**config.mk**
```make
export PLATFORM = asap7
export DESIGN_NAME = sdram_port_arbiter
export DESIGN_NICKNAME = d
export VERILOG_FILES = /design/src/rtl/knn_mem_pkg.sv /design/src/rtl/sdram_tag_fifo.sv /design/src/rtl/sdram_port_arbiter.sv
export SDC_FILE = /design/constraint.sdc
export NUM_CORES = 1
export LEC_CHECK = 0
export BUFFER_PORTS_ARGS = -buffer_cell BUFx2_ASAP7_75t_R
export CAP_MARGIN = 0
export CORE_UTILIZATION = 39
export CORNER = TC
export CTS_BUF_LIST = BUFx8_ASAP7_75t_R BUFx16f_ASAP7_75t_R
export DETAILED_ROUTE_END_ITERATION = 8
export MAX_ROUTING_LAYER = M5
export PLACE_DENSITY = 0.78
export SYNTH_ARGS = -nofsm -noshare
export SYNTH_HDL_FRONTEND = slang
export SYNTH_SLANG_ARGS = --single-unit
```
**constraint.sdc**
```tcl
# times in ps, capacitances in fF
create_clock -name clk -period 635 [get_ports clk]
set_input_delay 31.75 -clock clk [delete_from_list [all_inputs] [get_ports clk]]
set_output_delay 31.75 -clock clk [all_outputs]
set_load 5 [all_outputs]
```
**src/rtl/knn_mem_pkg.sv**
```systemverilog
// Shared definitions for the SDRAM port arbiter slice.
//   - arb_state_e : arbiter FSM state encoding
//   - REQ_*       : requester IDs carried in the read tag FIFO
//   - DEFAULT_*   : default outstanding-read depth and burst cap
package knn_mem_pkg;

    typedef enum logic [1:0] {
        StIdle   = 2'd0,
        StGrant0 = 2'd1,
        StGrant1 = 2'd2
    } arb_state_e;

    localparam logic REQ_LOADER  = 1'b0;
    localparam logic REQ_MEMCTRL = 1'b1;

    localparam int unsigned DEFAULT_MAX_PEND   = 4;
    localparam int unsigned DEFAULT_BURST_HOLD = 8;

endpackage

```
**src/rtl/sdram_tag_fifo.sv**
```systemverilog
// In-order tag FIFO recording which requester issued each outstanding read.
// Ports:
//   clk, rst     : clock, asynchronous active-low reset (empties the FIFO)
//   push, push_id: enqueue requester ID
//   pop          : dequeue head (ignored when empty)
//   full, empty  : occupancy flags
//   head         : ID of the oldest outstanding read
module sdram_tag_fifo
    import knn_mem_pkg::*;
#(
    parameter int unsigned MAX_PEND = DEFAULT_MAX_PEND
) (
    input  logic clk,
    input  logic rst,
    input  logic push,
    input  logic push_id,
    input  logic pop,
    output logic full,
    output logic empty,
    output logic head
);

    // Extra MSB distinguishes full from empty; MAX_PEND is a power of two.
    localparam int unsigned PTR_W = $clog2(MAX_PEND) + 1;

    logic [PTR_W-1:0]    wptr_q, rptr_q;
    logic [MAX_PEND-1:0] mem_q;
    logic                do_push, do_pop;

    assign empty   = (wptr_q == rptr_q);
    assign full    = (wptr_q[PTR_W-1] != rptr_q[PTR_W-1]) &&
                     (wptr_q[PTR_W-2:0] == rptr_q[PTR_W-2:0]);
    assign do_pop  = pop & ~empty;
    // A pop frees a slot in the same cycle, so a push at full is legal then.
    assign do_push = push & (~full | do_pop);
    assign head    = mem_q[rptr_q[PTR_W-2:0]];

    always_ff @(posedge clk or negedge rst) begin
        if (!rst) begin
            wptr_q <= '0;
            rptr_q <= '0;
            mem_q  <= '0;
        end else begin
            if (do_push) begin
                mem_q[wptr_q[PTR_W-2:0]] <= push_id;
                wptr_q                   <= wptr_q + PTR_W'(1);
            end
            if (do_pop) begin
                rptr_q <= rptr_q + PTR_W'(1);
            end
        end
    end

endmodule

```
**src/rtl/sdram_port_arbiter.sv**
```systemverilog
// Shares one SDRAM master port between the test-pattern loader (requester 0)
// and memory_control (requester 1). Round-robin grants with a burst cap;
// read responses are routed back in issue order via a tag FIFO.
// Ports:
//   clk, rst                 : clock, asynchronous active-low reset
//   r0_* / r1_*              : requester slave ports (read/write/address/data,
//                              waitrequest, readdata, readdatavalid)
//   m_*                      : SDRAM master port
//   busy                     : grant active or reads outstanding
//   err                      : sticky, response seen with no outstanding read
module sdram_port_arbiter
    import knn_mem_pkg::*;
#(
    parameter int unsigned W          = 16,
    parameter int unsigned ADDR_W     = 25,
    parameter int unsigned MAX_PEND   = DEFAULT_MAX_PEND,
    parameter int unsigned BURST_HOLD = DEFAULT_BURST_HOLD
) (
    input  logic              clk,
    input  logic              rst,
    input  logic              r0_read,
    input  logic              r0_write,
    input  logic [ADDR_W-1:0] r0_address,
    input  logic [W-1:0]      r0_writedata,
    output logic              r0_waitrequest,
    output logic [W-1:0]      r0_readdata,
    output logic              r0_readdatavalid,
    input  logic              r1_read,
    input  logic              r1_write,
    input  logic [ADDR_W-1:0] r1_address,
    input  logic [W-1:0]      r1_writedata,
    output logic              r1_waitrequest,
    output logic [W-1:0]      r1_readdata,
    output logic              r1_readdatavalid,
    output logic              m_read,
    output logic              m_write,
    output logic [ADDR_W-1:0] m_address,
    output logic [W-1:0]      m_writedata,
    input  logic              m_waitrequest,
    input  logic [W-1:0]      m_readdata,
    input  logic              m_readdatavalid,
    output logic              busy,
    output logic              err
);

    localparam int unsigned       HOLD_W   = $clog2(BURST_HOLD + 1);
    localparam logic [HOLD_W:0]   HOLD_CAP = (HOLD_W + 1)'(BURST_HOLD);
    localparam logic [HOLD_W-1:0] HOLD_SAT = HOLD_W'(BURST_HOLD);

    arb_state_e        state_q, state_d;
    logic              last_grant_q, last_grant_d;
    logic [HOLD_W-1:0] hold_q, hold_d;
    logic [HOLD_W:0]   hold_next;
    logic              err_q;

    logic              gnt_active, gnt_id;
    logic              cur_read, cur_write, oth_req, read_block, accept, cur_wait;
    logic              req0, req1;
    logic              fifo_full, fifo_empty, fifo_head;

    assign req0 = r0_read | r0_write;
    assign req1 = r1_read | r1_write;

    // Datapath mux and handshake
    always_comb begin
        gnt_active = (state_q != StIdle);
        gnt_id     = (state_q == StGrant1);
        cur_read   = gnt_id ? r1_read  : r0_read;
        cur_write  = gnt_id ? r1_write : r0_write;
        oth_req    = gnt_id ? req0 : req1;
        // Only a pure read stalls on a full tag FIFO; read+write forwards the write.
        read_block = fifo_full & cur_read & ~cur_write;

        m_write     = gnt_active & cur_write;
        m_read      = gnt_active & cur_read & ~cur_write & ~read_block;
        m_address   = '0;
        m_writedata = '0;
        if (gnt_active) begin
            m_address   = gnt_id ? r1_address   : r0_address;
            m_writedata = gnt_id ? r1_writedata : r0_writedata;
        end

        accept         = (m_read | m_write) & ~m_waitrequest;
        cur_wait       = m_waitrequest | read_block;
        r0_waitrequest = (state_q == StGrant0) ? cur_wait : 1'b1;
        r1_waitrequest = (state_q == StGrant1) ? cur_wait : 1'b1;
    end

    // Next-state: arbitration and burst cap
    always_comb begin
        state_d      = state_q;
        last_grant_d = last_grant_q;
        hold_d       = hold_q;
        hold_next    = {1'b0, hold_q} + (HOLD_W + 1)'(1);

        case (state_q)
            StIdle: begin
                if (req0 && req1) begin
                    state_d = (last_grant_q == REQ_MEMCTRL) ? StGrant0 : StGrant1;
                end else if (req0) begin
                    state_d = StGrant0;
                end else if (req1) begin
                    state_d = StGrant1;
                end
            end
            StGrant0, StGrant1: begin
                if (!(cur_read || cur_write)) begin
                    state_d      = StIdle;
                    last_grant_d = gnt_id;
                    hold_d       = '0;
                end else if (accept) begin
                    if (hold_next >= HOLD_CAP) begin
                        if (oth_req) begin
                            // Hand over on the accept edge, no idle bubble.
                            state_d      = gnt_id ? StGrant0 : StGrant1;
                            last_grant_d = gnt_id;
                            hold_d       = '0;
                        end else begin
                            hold_d = HOLD_SAT;
                        end
                    end else begin
                        hold_d = hold_next[HOLD_W-1:0];
                    end
                end
            end
            default: state_d = StIdle;
        endcase
    end

    always_ff @(posedge clk or negedge rst) begin
        if (!rst) begin
            state_q      <= StIdle;
            last_grant_q <= REQ_MEMCTRL;
            hold_q       <= '0;
            err_q        <= 1'b0;
        end else begin
            state_q      <= state_d;
            last_grant_q <= last_grant_d;
            hold_q       <= hold_d;
            if (m_readdatavalid && fifo_empty) begin
                err_q <= 1'b1;
            end
        end
    end

    sdram_tag_fifo #(
        .MAX_PEND (MAX_PEND)
    ) u_tag_fifo (
        .clk     (clk),
        .rst     (rst),
        .push    (accept & m_read),
        .push_id (gnt_id),
        .pop     (m_readdatavalid),
        .full    (fifo_full),
        .empty   (fifo_empty),
        .head    (fifo_head)
    );

    // Response routing: zero-latency, steered by the oldest tag
    assign r0_readdata      = m_readdata;
    assign r1_readdata      = m_readdata;
    assign r0_readdatavalid = m_readdatavalid & ~fifo_empty & (fifo_head == REQ_LOADER);
    assign r1_readdatavalid = m_readdatavalid & ~fifo_empty & (fifo_head == REQ_MEMCTRL);

    assign busy = gnt_active | ~fifo_empty;
    assign err  = err_q;

endmodule

```
**asap7_excerpts/config.mk**
```make
# Some lines of asap7/config.mk
# The design's config.mk overrides what is set with ?=.
export DONT_USE_CELLS          = *x1p*_ASAP7* *xp*_ASAP7*
export DONT_USE_CELLS          += SDF* ICG*
export MIN_ROUTING_LAYER       ?= M2
export MIN_CLK_ROUTING_LAYER   ?= M4
export MAX_ROUTING_LAYER       ?= M7
```
**asap7_excerpts/tech.lef**
```lef
# Some lines of asap7/lef/asap7_tech_1x_201209.lef
LAYER M2
  TYPE ROUTING ;
  DIRECTION HORIZONTAL ;
  WIDTH 0.018 ;
  PITCH 0.045 0.036 ;
END M2
LAYER M3
  TYPE ROUTING ;
  DIRECTION VERTICAL ;
  PITCH 0.036 ;
  WIDTH 0.018 ;
END M3
LAYER M4
  TYPE ROUTING ;
  DIRECTION HORIZONTAL ;
  PITCH 0.048 ;
  WIDTH 0.024 ;
END M4
LAYER M5
  TYPE ROUTING ;
  DIRECTION VERTICAL ;
  PITCH 0.048 ;
  WIDTH 0.024 ;
END M5
LAYER M6
  TYPE ROUTING ;
  DIRECTION HORIZONTAL ;
  PITCH 0.064 ;
  WIDTH 0.032 ;
END M6
LAYER M7
  TYPE ROUTING ;
  DIRECTION VERTICAL ;
  PITCH 0.064 ;
  WIDTH 0.032 ;
  TYPE ROUTING ;
  DIRECTION VERTICAL ;
END M7
# Some lines of asap7/lef/asap7sc7p5t_28_R_1x_220121a.lef
SITE asap7sc7p5t
  CLASS CORE ;
  SIZE 0.054 BY 0.270 ;
END asap7sc7p5t
```
**asap7_excerpts/setRC.tcl**
```tcl
# Some lines of asap7/setRC.tcl
# kohm/um and fF/um, for estimates until the routed wires are extracted.
set_layer_rc -layer M2 -resistance 4.62311E-02 -capacitance 1.84542E-01
set_layer_rc -layer M3 -resistance 3.63251E-02 -capacitance 1.53955E-01
set_layer_rc -layer M4 -resistance 2.03083E-02 -capacitance 1.89434E-01
set_layer_rc -layer M5 -resistance 1.93005E-02 -capacitance 1.71593E-01
set_layer_rc -layer M6 -resistance 1.18619E-02 -capacitance 1.76146E-01
set_layer_rc -layer M7 -resistance 1.25311E-02 -capacitance 1.47030E-01
set_wire_rc -signal -resistance 3.23151E-02 -capacitance 1.73323E-01
set_wire_rc -clock -resistance 5.13971E-02 -capacitance 1.44549E-01
```
**asap7_excerpts/cells.lib**
```liberty
/* Excerpt of the cell library that the flow read, with its values unchanged. It holds, for a
   selection of cell families, the type with the most instances after synthesis of the first run. It
   also covers part of the worst setup path after layout of the first run. Some of that path's arcs
   have their delay table, with only the index points near the path's slews and loads. Further
   tables are examples, with their first few index points only. Units and nominal conditions, the
   same in each file, are given once. Everything else is left out. */
/* asap7/lib/NLDM/asap7sc7p5t_AO_RVT_TT_nldm_211120.lib.gz */
library (asap7sc7p5t_AO_RVT_TT_nldm_211120) {
  delay_model : table_lookup;
  capacitive_load_unit (1,ff);
  leakage_power_unit : "1pW";
  time_unit : "1ps";
  voltage_unit : "1V";
  nom_temperature : 25;
  nom_voltage : 0.7;
  operating_conditions (PVT_0P7V_25C) {
    process : 1;
    temperature : 25;
    voltage : 0.7;
  }
  power_lut_template (power_template_7x7_x1) {
    variable_1 : input_transition_time;
    variable_2 : total_output_net_capacitance;
  }
  cell (AO22x1_ASAP7_75t_R) {
    area : 0.13122;
    leakage_power () {
      value : 109.675;
    }
    pin (Y) {
      direction : output;
      function : "(A1 * A2) + (B1 * B2)";
      max_capacitance : 46.08;
      internal_power () {
        related_pin : "B2";
        when : "(!A1 * !A2 * B1)";
        rise_power (power_template_7x7_x1) {
          index_1 ("5, 10, 20");
          index_2 ("0.72, 1.44");
          values ( \
            "0.103749, 0.108001", \
            "0.10092, 0.104738", \
            "0.0961387, 0.0986518" \
          );
        }
      }
    }
    pin (A1) {
      direction : input;
      capacitance : 0.373286;
    }
    pin (A2) {
      direction : input;
      capacitance : 0.408576;
    }
    pin (B1) {
      direction : input;
      capacitance : 0.396932;
    }
    pin (B2) {
      direction : input;
      capacitance : 0.423442;
    }
  }
}
/* asap7/lib/NLDM/asap7sc7p5t_INVBUF_RVT_TT_nldm_220122.lib.gz */
library (asap7sc7p5t_INVBUF_RVT_TT_nldm_211120) {
  lu_table_template (delay_template_7x7_x1) {
    variable_1 : input_net_transition;
    variable_2 : total_output_net_capacitance;
  }
  cell (BUFx2_ASAP7_75t_R) {
    area : 0.0729;
    leakage_power () {
      value : 136.426;
    }
    pin (Y) {
      direction : output;
      function : "A";
      max_capacitance : 92.16;
    }
    pin (A) {
      direction : input;
      capacitance : 0.534279;
    }
  }
  cell (INVx3_ASAP7_75t_R) {
    area : 0.0729;
    pin (Y) {
      direction : output;
      function : "!A";
      max_capacitance : 92.16;
      timing () {
        related_pin : "A";
        timing_sense : negative_unate;
        timing_type : combinational;
        cell_fall (delay_template_7x7_x1) {
          index_1 ("80, 160, 320");
          index_2 ("23.04, 46.08");
          values ( \
            "54.6368, 79.9239", \
            "74.2073, 107.778", \
            "99.9926, 145.174" \
          );
        }
      }
    }
    pin (A) {
      direction : input;
      capacitance : 1.76686;
    }
  }
}
/* asap7/lib/NLDM/asap7sc7p5t_OA_RVT_TT_nldm_211120.lib.gz */
library (asap7sc7p5t_OA_RVT_TT_nldm_211120) {
  lu_table_template (delay_template_7x7_x1) {
    variable_1 : input_net_transition;
    variable_2 : total_output_net_capacitance;
  }
  cell (OA31x2_ASAP7_75t_R) {
    area : 0.2187;
    pin (Y) {
      direction : output;
      function : "(A1 * B1) + (A2 * B1) + (A3 * B1)";
      max_capacitance : 92.16;
      timing () {
        related_pin : "A2";
        timing_sense : positive_unate;
        timing_type : combinational;
        cell_rise (delay_template_7x7_x1) {
          index_1 ("20, 40, 80");
          index_2 ("5.76, 11.52");
          values ( \
            "41.0801, 53.0934", \
            "47.238, 59.2366", \
            "56.8444, 68.9863" \
          );
        }
      }
    }
    pin (A1) {
      direction : input;
      capacitance : 0.881756;
    }
    pin (A2) {
      direction : input;
      capacitance : 0.886317;
    }
    pin (A3) {
      direction : input;
      capacitance : 1.06364;
    }
    pin (B1) {
      direction : input;
      capacitance : 0.5018;
    }
  }
}
/* asap7/lib/NLDM/asap7sc7p5t_SEQ_RVT_TT_nldm_220123.lib */
library (asap7sc7p5t_SEQ_RVT_TT_nldm_220123) {
  lu_table_template (delay_template_7x7) {
    variable_1 : input_net_transition;
    variable_2 : total_output_net_capacitance;
  }
  power_lut_template (passive_power_template_7x1) {
    variable_1 : input_transition_time;
  }
  cell (DFFASRHQNx1_ASAP7_75t_R) {
    area : 0.37908;
    leakage_power () {
      value : 288.555;
    }
    pin (QN) {
      direction : output;
      function : "IQN";
      max_capacitance : 46.08;
      timing () {
        related_pin : "CLK";
        timing_sense : non_unate;
        timing_type : rising_edge;
        cell_rise (delay_template_7x7) {
          index_1 ("5, 10, 20");
          index_2 ("5.76, 11.52");
          values ( \
            "79.1087, 103.387", \
            "80.8384, 105.117", \
            "84.197, 108.496" \
          );
        }
      }
    }
    pin (CLK) {
      direction : input;
      capacitance : 0.462899;
      internal_power () {
        when : "(!D * !RESETN * !SETN * !QN)";
        rise_power (passive_power_template_7x1) {
          index_1 ("5, 10");
          values ( \
            "0.267014, 0.264108" \
          );
        }
      }
    }
    pin (D) {
      direction : input;
      capacitance : 0.561679;
    }
    pin (RESETN) {
      direction : input;
      capacitance : 0.73979;
    }
    pin (SETN) {
      direction : input;
      capacitance : 1.07945;
    }
    ff (IQN,IQNN) {
      clear : "!SETN";
      clocked_on : "CLK";
      next_state : "!D";
      preset : "!RESETN";
    }
  }
}
/* asap7/lib/NLDM/asap7sc7p5t_SIMPLE_RVT_TT_nldm_211120.lib.gz */
library (asap7sc7p5t_SIMPLE_RVT_TT_nldm_211120) {
  lu_table_template (delay_template_7x7_x1) {
    variable_1 : input_net_transition;
    variable_2 : total_output_net_capacitance;
  }
  cell (AND4x1_ASAP7_75t_R) {
    area : 0.10206;
    pin (Y) {
      direction : output;
      function : "(A * B * C * D)";
      max_capacitance : 46.08;
      timing () {
        related_pin : "C";
        timing_sense : positive_unate;
        timing_type : combinational;
        cell_rise (delay_template_7x7_x1) {
          index_1 ("40, 80, 160");
          index_2 ("0.72, 1.44");
          values ( \
            "35.315, 39.5005", \
            "40.4174, 44.717", \
            "48.2409, 52.7504" \
          );
        }
      }
    }
    pin (A) {
      direction : input;
      capacitance : 0.59462;
    }
    pin (B) {
      direction : input;
      capacitance : 0.552521;
    }
    pin (C) {
      direction : input;
      capacitance : 0.549304;
    }
    pin (D) {
      direction : input;
      capacitance : 0.567779;
    }
  }
  cell (OR4x1_ASAP7_75t_R) {
    area : 0.10206;
    pin (Y) {
      direction : output;
      function : "(A) + (B) + (C) + (D)";
      max_capacitance : 46.08;
      timing () {
        related_pin : "A";
        timing_sense : positive_unate;
        timing_type : combinational;
        cell_fall (delay_template_7x7_x1) {
          index_1 ("40, 80");
          index_2 ("1.44, 2.88, 5.76");
          values ( \
            "44.657, 51.1899, 62.2446", \
            "53.5045, 60.4767, 71.8602" \
          );
        }
      }
    }
    pin (A) {
      direction : input;
      capacitance : 0.596175;
    }
    pin (B) {
      direction : input;
      capacitance : 0.551855;
    }
    pin (C) {
      direction : input;
      capacitance : 0.547777;
    }
    pin (D) {
      direction : input;
      capacitance : 0.567232;
    }
  }
}
```
### Cells and area after synthesis of the first run, for the excerpt's cell types

Cells by type:

| cell | number | area of all instances (um^2) |
|---|---|---|
| AO22x1 | 41 | 5.380 |
| BUFx2 | 41 | 2.989 |
| DFFASRHQNx1 | 18 | 6.823 |
| OR4x1 | 3 | 0.306 |
| OA31x2 | 2 | 0.437 |
| AND4x1 | 2 | 0.204 |
| INVx3 | 1 | 0.073 |
| types not in the excerpt (22) | 113 | 10.658 |
| total | 221 | 26.871 |

### Worst setup path after layout of the first run, arc by arc

Extracted parasitics: loads include the wires, and delays are computed at the effective capacitance, not at the whole load.

| start of the path | value |
|---|---|
| path kind | register -> register |
| launch clock arrival | 43.8 ps |

Arc by arc:

| cell | pins | edges | input wire delay (ps) | input slew (ps) | fanout | output load (fF) | cell delay (ps) | arrival at the output (ps) |
|---|---|---|---|---|---|---|---|---|
| DFFASRHQNx1 | CLK->QN | rise->rise | 0.0 | 14.0 | 10 | 8.70 | 94.1 | 137.9 |
| INVx3 | A->Y | rise->fall | 0.8 | 91.5 | 48 | 25.43 | 58.1 | 196.9 |
| OR4x1 | A->Y | fall->fall | 1.4 | 78.7 | 2 | 2.01 | 55.9 | 254.2 |
| AOI211x1 | A1->Y | fall->rise | 0.1 | 24.9 | 6 | 5.17 | 43.4 | 297.7 |
| OA31x2 | A2->Y | rise->rise | 0.4 | 76.7 | 8 | 7.73 | 59.8 | 357.9 |
| AND4x1 | C->Y | rise->rise | 1.0 | 42.2 | 1 | 0.69 | 35.4 | 394.3 |
| OR3x2 | B->Y | rise->rise | 0.1 | 15.0 | 1 | 0.72 | 17.6 | 412.0 |

| at the end point | value |
|---|---|
| arrival time | 412.1 ps |
| data required time | 662.9 ps |
| path slack | 250.8 ps |

==> results.sh, run 1 <==
export IMPL_status="finished clean"
export IMPL_fin_crit_sh_pct=60.5
export IMPL_synth_area_um2=26.9
export IMPL_dp_hpwl_um=563
export IMPL_dr_pass1_iters=3
export IMPL_critical_path_buf_inv_count=1
export IMPL_drt_total_wl_um=690
export IMPL_total_power_mw=0.377
export IMPL_yosysSeqAreaShare_pct=25.4
export IMPL_synth_area_per_cell_um2=0.122
export IMPL_yosys_warnings=1
export IMPL_synthSimpleGateAreaFrac_pct=20.2
export IMPL_power_density_mw_per_mm2=10300
export IMPL_nets=443
export IMPL_ys_types=29
export IMPL_min_path_type="in -> reg"
export IMPL_tightest_slew_ps=127
export IMPL_cap_violations=0
export IMPL_power_leakage_nw=25.6
export IMPL_placedInstanceArea_um2=35.9
export IMPL_grt_usage_pct=10.2
export IMPL_die_area_um2=106
export IMPL_synth_area_leaders="DFFASRHQNx1 (25%), AO22x1 (20%), BUFx2 (11%), AND3x1 (3.9%), XNOR2x2 (3.6%)"
export IMPL_dr_first_iter_drc_count=44
export IMPL_clockBufferDepth=2
export IMPL_path_clk_slew_ps=14
export IMPL_num_fill_cells=365
export IMPL_end_kind="flip-flop"
export IMPL_root_buffer="BUFx8"
export IMPL_initial_core_util_pct=40.2
export IMPL_syn_inst=221
export IMPL_drive_gt1_share_pct=52.4
export IMPL_async_reset_ff_share_pct=100
export IMPL_place_gp_congestion=0.566
export IMPL_vias=2503
export IMPL_grt_max_degree=49
export IMPL_grt_pass1_wl_um=1120
export IMPL_slowest_delay_ps=94
export IMPL_synth_compound_area_share_pct=32.5
export IMPL_post_cts_repair_setup_buffers=0
export IMPL_synth_flop_cell="DFFASRHQNx1"
export IMPL_hold_viol=0
export IMPL_vdd_drop_max_v=0.00192
export IMPL_cp_slowest_cell="DFFASRHQNx1"
export IMPL_period_minus_slack_ps=384
export IMPL_rsz0062_at_grt="false"
export IMPL_yosysTopAreaCell="DFFASRHQNx1"
export IMPL_synth_comb_area_leader="compound AO/OA/AOI/OAI gates"
export IMPL_cts_tree="built"
export IMPL_ant_nets=0
export IMPL_drc=0
export IMPL_path_class="reg -> reg"
export IMPL_yosys_area_share_xor_xnor_pct=5.43
export IMPL_worstPathCellList="INVx3 > OR4x1 > AOI211x1 > OA31x2 > AND4x1 > OR3x2"
export IMPL_cts_sink_count=18
export IMPL_worstSetupStartpointType="flip-flop"
export IMPL_fin_area_um2=36.7
export IMPL_whs_ps=10.4
export IMPL_wl_per_cell_um=1.74
export IMPL_setup_viol=0
export IMPL_drv_slew=0
export IMPL_required_ps=663
export IMPL_worstPathArrival_ps=412
export IMPL_h_tree_depth=1
export IMPL_cts_resized=0
export IMPL_rows=30
export IMPL_diodes=0
export IMPL_synth_top_cell_area_share_pct=25.4
export IMPL_die_w_um=10.3
export IMPL_core_um2=66.9
export IMPL_worst_clock_skew_ps=1.50
export IMPL_max_freq_mhz=2600
export IMPL_cts_buffers=3
export IMPL_critPathTopFamily="simple AND/OR/NAND/NOR gates"
export IMPL_cp_max_fo=48
export IMPL_gr_total_overflow=0
export IMPL_fin_tns_setup_ps=0
export IMPL_die_y_um=10.3
export IMPL_synth_adder_area_share_pct=0
export IMPL_yosys_register_bits=18
export IMPL_grt_pass1_vias=2355
export IMPL_vias_per_cell=6.32
export IMPL_clock_latency_ps=44
export IMPL_area_growth_pct=36.5
export IMPL_ioPinCount=187
export IMPL_relSlewSlack_pct=60.4
export IMPL_io_buffers=138
==> state kept, by name, indices dropped and copies added (netlist names) <==
register	cells
last_grant_q	1
u_tag_fifo.mem_q	4
err	1
u_tag_fifo.wptr_q	3
hold_q	4
state_q	2
u_tag_fifo.rptr_q	3
==> cell families after synthesis <==
group | after synthesis
simple gates | 60
xor+xnor | 9
buf+inv | 64
flops | 18
other cells | 1
compound gates | 69
==> report_power, final <==
part           total (mW)  switching, mW  internal (mW)
registers          0.0781         0.0223         0.0558
clock network      0.0322         0.0109         0.0213
logic               0.267          0.151          0.116
total               0.377          0.185          0.193
==> cell usage in the layout, fill, tap and decap left out, types with 8 or more instances in the layout <==
cell type	synthesis	routed
OR3x1	9	9
NOR2x1	10	10
BUFx2	41	139
NAND2x1	9	9
DFFASRHQNx1	18	18
AO22x1	41	41
INVx1	18	18
TIEHIx1	1	18
AND3x1	12	12
AOI21x1	8	8
==> repair_timing <==
item                                    CTS  global route
endpoints found under the hold margin    17             0
endpoints found under the setup margin    0             0
hold buffers                              1             0
==> cell type report <==
class                      instances  area [um^2]  area share, %
sequential                        18         6.82           18.6
inverter                          19        0.860           2.34
tie                               18        0.787           2.15
tap                               60         1.75           4.77
timing repair buffer             139         10.1           27.6
clock buffer                       4        0.700           1.91
multi-input combinational        138         15.6           42.6
==> per-stage QoR <==
step           setup WS, ps  instances  util (%)
3_5_place_dp            254        391      53.7
5_1_grt                 237        396      54.8
4_1_cts                 251        396      54.8
2_1_floorplan           340        238         -
3_3_place_gp            260        391      53.7
6_report                251        396      54.8
==> cell usage after synthesis (3+ instances only) <==
cell / n
AO22x1: 41
BUFx2: 41
DFFASRHQNx1: 18
INVx1: 18
AND3x1: 12
NOR2x1: 10
NAND2x1: 9
OR3x1: 9
AOI21x1: 8
AND2x2: 6
AO21x1: 6
XNOR2x2: 6
OR2x2: 5
OA211x2: 4
OA21x2: 4
BUFx6f: 3
OR4x1: 3
==> worst paths after layout <==
check                               endpoint  cells past startpoint       startpoint  slack [ps]
worst max-delay path               hold_q[1]                      6       state_q[0]         251
worst min-delay path                     err                      3  m_readdatavalid          10
worst min register to register           err                      1              err          57
min in group asynchronous          hold_q[1]                      2              rst          10
worst max register to register     hold_q[1]                      6       state_q[0]         251
max in group asynchronous       last_grant_q                      2              rst         579
==> worst reg2reg max path, stage by stage (launching register included) <==
cell and delay, ps:
DFFASRHQNx1 94, INVx3 59, OR4x1 57, AOI211x1 44, OA31x2 60, AND4x1 36
OR3x2 18
==> metal layers <==
metal	wire, um	vias up	track usage [%]	part of all wire (%)
M1	-	961	-	-
M2	247	1189	17.4	36
M3	285	214	13.5	41
M4	74	139	2.25	11
M5	83	0	5.49	12
M6	0	0	-	0
M7	0	-	-	0
Note: power is estimated with default switching activity, not from simulation.
==> inputs of run 2 (changes only) <==
Settings changed: CORE_UTILIZATION 39 to 36, PLACE_DENSITY 0.78 to 0.76.
Clock period 635 ps to 345 ps, I/O delays scaled along.
==> run 2 against run 1 <==
Routed wire length grew 6.2%. Die area rose by 6.7%. Combinational power up 94%. Via count about the same. Power increased by 89%. Sequential share of layout area down 0.43 points. Core utilization fell by 2.6 points. Critical endpoint is now hold_q[2].
==> results.sh, run 2 (synthesis results as in run 1) <==
export IMPL_status="finished clean"
export IMPL_vias_per_cell=6.14
export IMPL_grt_pass1_wl_um=1140
export IMPL_required_ps=373
export IMPL_layout_common_cells="BUFx2 (143), AO22x1 (41), INVx1 (18), DFFASRHQNx1 (18), TIEHIx1 (18)"
export IMPL_dr_first_iter_drc_count=43
export IMPL_tightest_slew_ps=87.5
export IMPL_p_comb_share_pct=72.8
export IMPL_final_common_cell="BUFx2"
export IMPL_rsz0062_at_grt="false"
export IMPL_die_area_um2=113
export IMPL_pwr_share_seq_pct=18.7
export IMPL_slowest_delay_ps=75
export IMPL_switching_power_mw=0.346
export IMPL_relSlewSlack_pct=72.6
export IMPL_drc=0
export IMPL_place_gp_congestion=0.552
export IMPL_max_freq_mhz=3190
export IMPL_p_int_mw=0.366
export IMPL_io_buffers=138
export IMPL_power_density_mw_per_mm2=18900
export IMPL_ant_nets=0
export IMPL_ioPinCount=187
export IMPL_end_kind="flip-flop"
export IMPL_core_um2=71.9
export IMPL_cts_tree="built"
export IMPL_die_w_um=10.6
export IMPL_swShare_pct=48.6
export IMPL_root_buffer="BUFx8"
export IMPL_post_place_ws_ps=35.1
export IMPL_nets=453
export IMPL_worst_slack_ps=31.1
export IMPL_critPathTopFamily="compound AO/OA/AOI/OAI gates"
export IMPL_fin_tns_setup_ps=0
export IMPL_area_growth_pct=39.8
export IMPL_cp_max_fo=8
export IMPL_grt_pass1_vias=2395
export IMPL_die_y_um=10.6
export IMPL_cts_buffers=3
export IMPL_drt_total_wl_um=733
export IMPL_fin_cells=408
export IMPL_h_tree_depth=1
export IMPL_cp_slowest_cell="DFFASRHQNx1"
export IMPL_dp_cells=399
export IMPL_clockPowerShare_pct=8.5
export IMPL_clockBufferDepth=2
export IMPL_cap_violations=0
export IMPL_vdd_drop_max_v=0.00366
export IMPL_worstSetupStartpointType="flip-flop"
export IMPL_worst_clock_skew_ps=2.20
export IMPL_dp_hpwl_um=608
export IMPL_path_clk_slew_ps=15
export IMPL_total_power_mw=0.712
export IMPL_grt_max_degree=47
export IMPL_critical_path_buf_inv_count=0
export IMPL_worstPathCellList="XNOR2x2 > AND3x2 > AOI211x1 > OA31x2 > AND4x1 > OR3x2"
export IMPL_drive_gt1_share_pct=53.8
export IMPL_reg_top3="hold_q x4, u_tag_fifo.mem_q x4"
export IMPL_rows=31
export IMPL_dr_pass1_iters=3
export IMPL_gr_total_overflow=0
export IMPL_diodes=0
export IMPL_clock_latency_ps=45
export IMPL_path_class="reg -> reg"
export IMPL_setup_viol=0
export IMPL_min_path_type="in -> async"
export IMPL_worstPathArrival_ps=342
export IMPL_post_route_util_pct=52.3
export IMPL_wl_per_cell_um=1.80
export IMPL_hold_viol=0
export IMPL_grt_usage_pct=9.89
export IMPL_vias=2504
export IMPL_power_leakage_nw=26.6
export IMPL_initial_core_util_pct=37.4
export IMPL_cts_sink_count=18
export IMPL_period_minus_slack_ps=314
export IMPL_fin_crit_sh_pct=91.0
export IMPL_drv_slew=0
[run 2: changes by cell type in the layout (fill, tap and decap cells not counted)]
cell | previous run | this run
BUFx2 | 139 | 143
BUFx3 | 0 | 6
[run 2: through the flow]
step                      instance area, um^2  hold slack, ps
after detailed placement                 36.5            31.5
after CTS                                37.6            9.86
after floorplan                          27.6           -9.42
after global routing                     37.6            11.2
final                                    37.6            11.0
after global placement                   36.5            31.4
[run 2: area by class of cell]
class                      count  area [um^2]
timing repair buffer         149         10.9
tap                           62         1.81
sequential                    18         6.82
multi-input combinational    138         15.6
clock buffer                   4        0.700
fill                         434         34.3
tie                           18        0.787
inverter                      19        0.860
[run 2: what timing repair did]
item                                    in CTS  in global routing
hold buffers                                 5                  0
setup buffers                                0                  0
resized for setup                            0                  0
endpoints found under the setup margin       0                  0
endpoints found under the hold margin       19                  0
[run 2: metal layers]
metal	track usage (%)	vias up	part of all wire, %	wire length (um)
M1	-	980	-	-
M2	16.8	1235	33	241
M3	13.9	177	40	295
M4	2.74	112	17	126
M5	3.98	0	9.5	70
M6	-	0	0	0
M7	-	-	0	0
[run 2: tightest hold or removal path, cell delays in order]
cell and delay [ps]:
BUFx2 13, BUFx2 16, BUFx2 16, BUFx2 20
[run 2: worst paths after layout]
kind	slack, ps	endpoint	depth (start not counted)	start
worst max-delay path	31	hold_q[2]	6	u_tag_fifo.rptr_q[0]
worst min-delay path	11	last_grant_q	4	rst
worst max register to register	31	hold_q[2]	6	u_tag_fifo.rptr_q[0]
worst min register to register	56	err	1	err
max in group asynchronous	273	hold_q[2]	5	rst
min in group clk	14	err	4	m_readdatavalid
[run 2: power groups by stage]
stage / registers, mW / clock network [mW] / logic [mW]
finish: 0.133 / 0.0606 / 0.518
global route: 0.136 / 0.0629 / 0.540
CTS: 0.134 / 0.0610 / 0.521
detailed placement: 0.135 / 0 / 0.519
global placement: 0.134 / 0 / 0.516
floorplan: 0.129 / 0 / 0.430
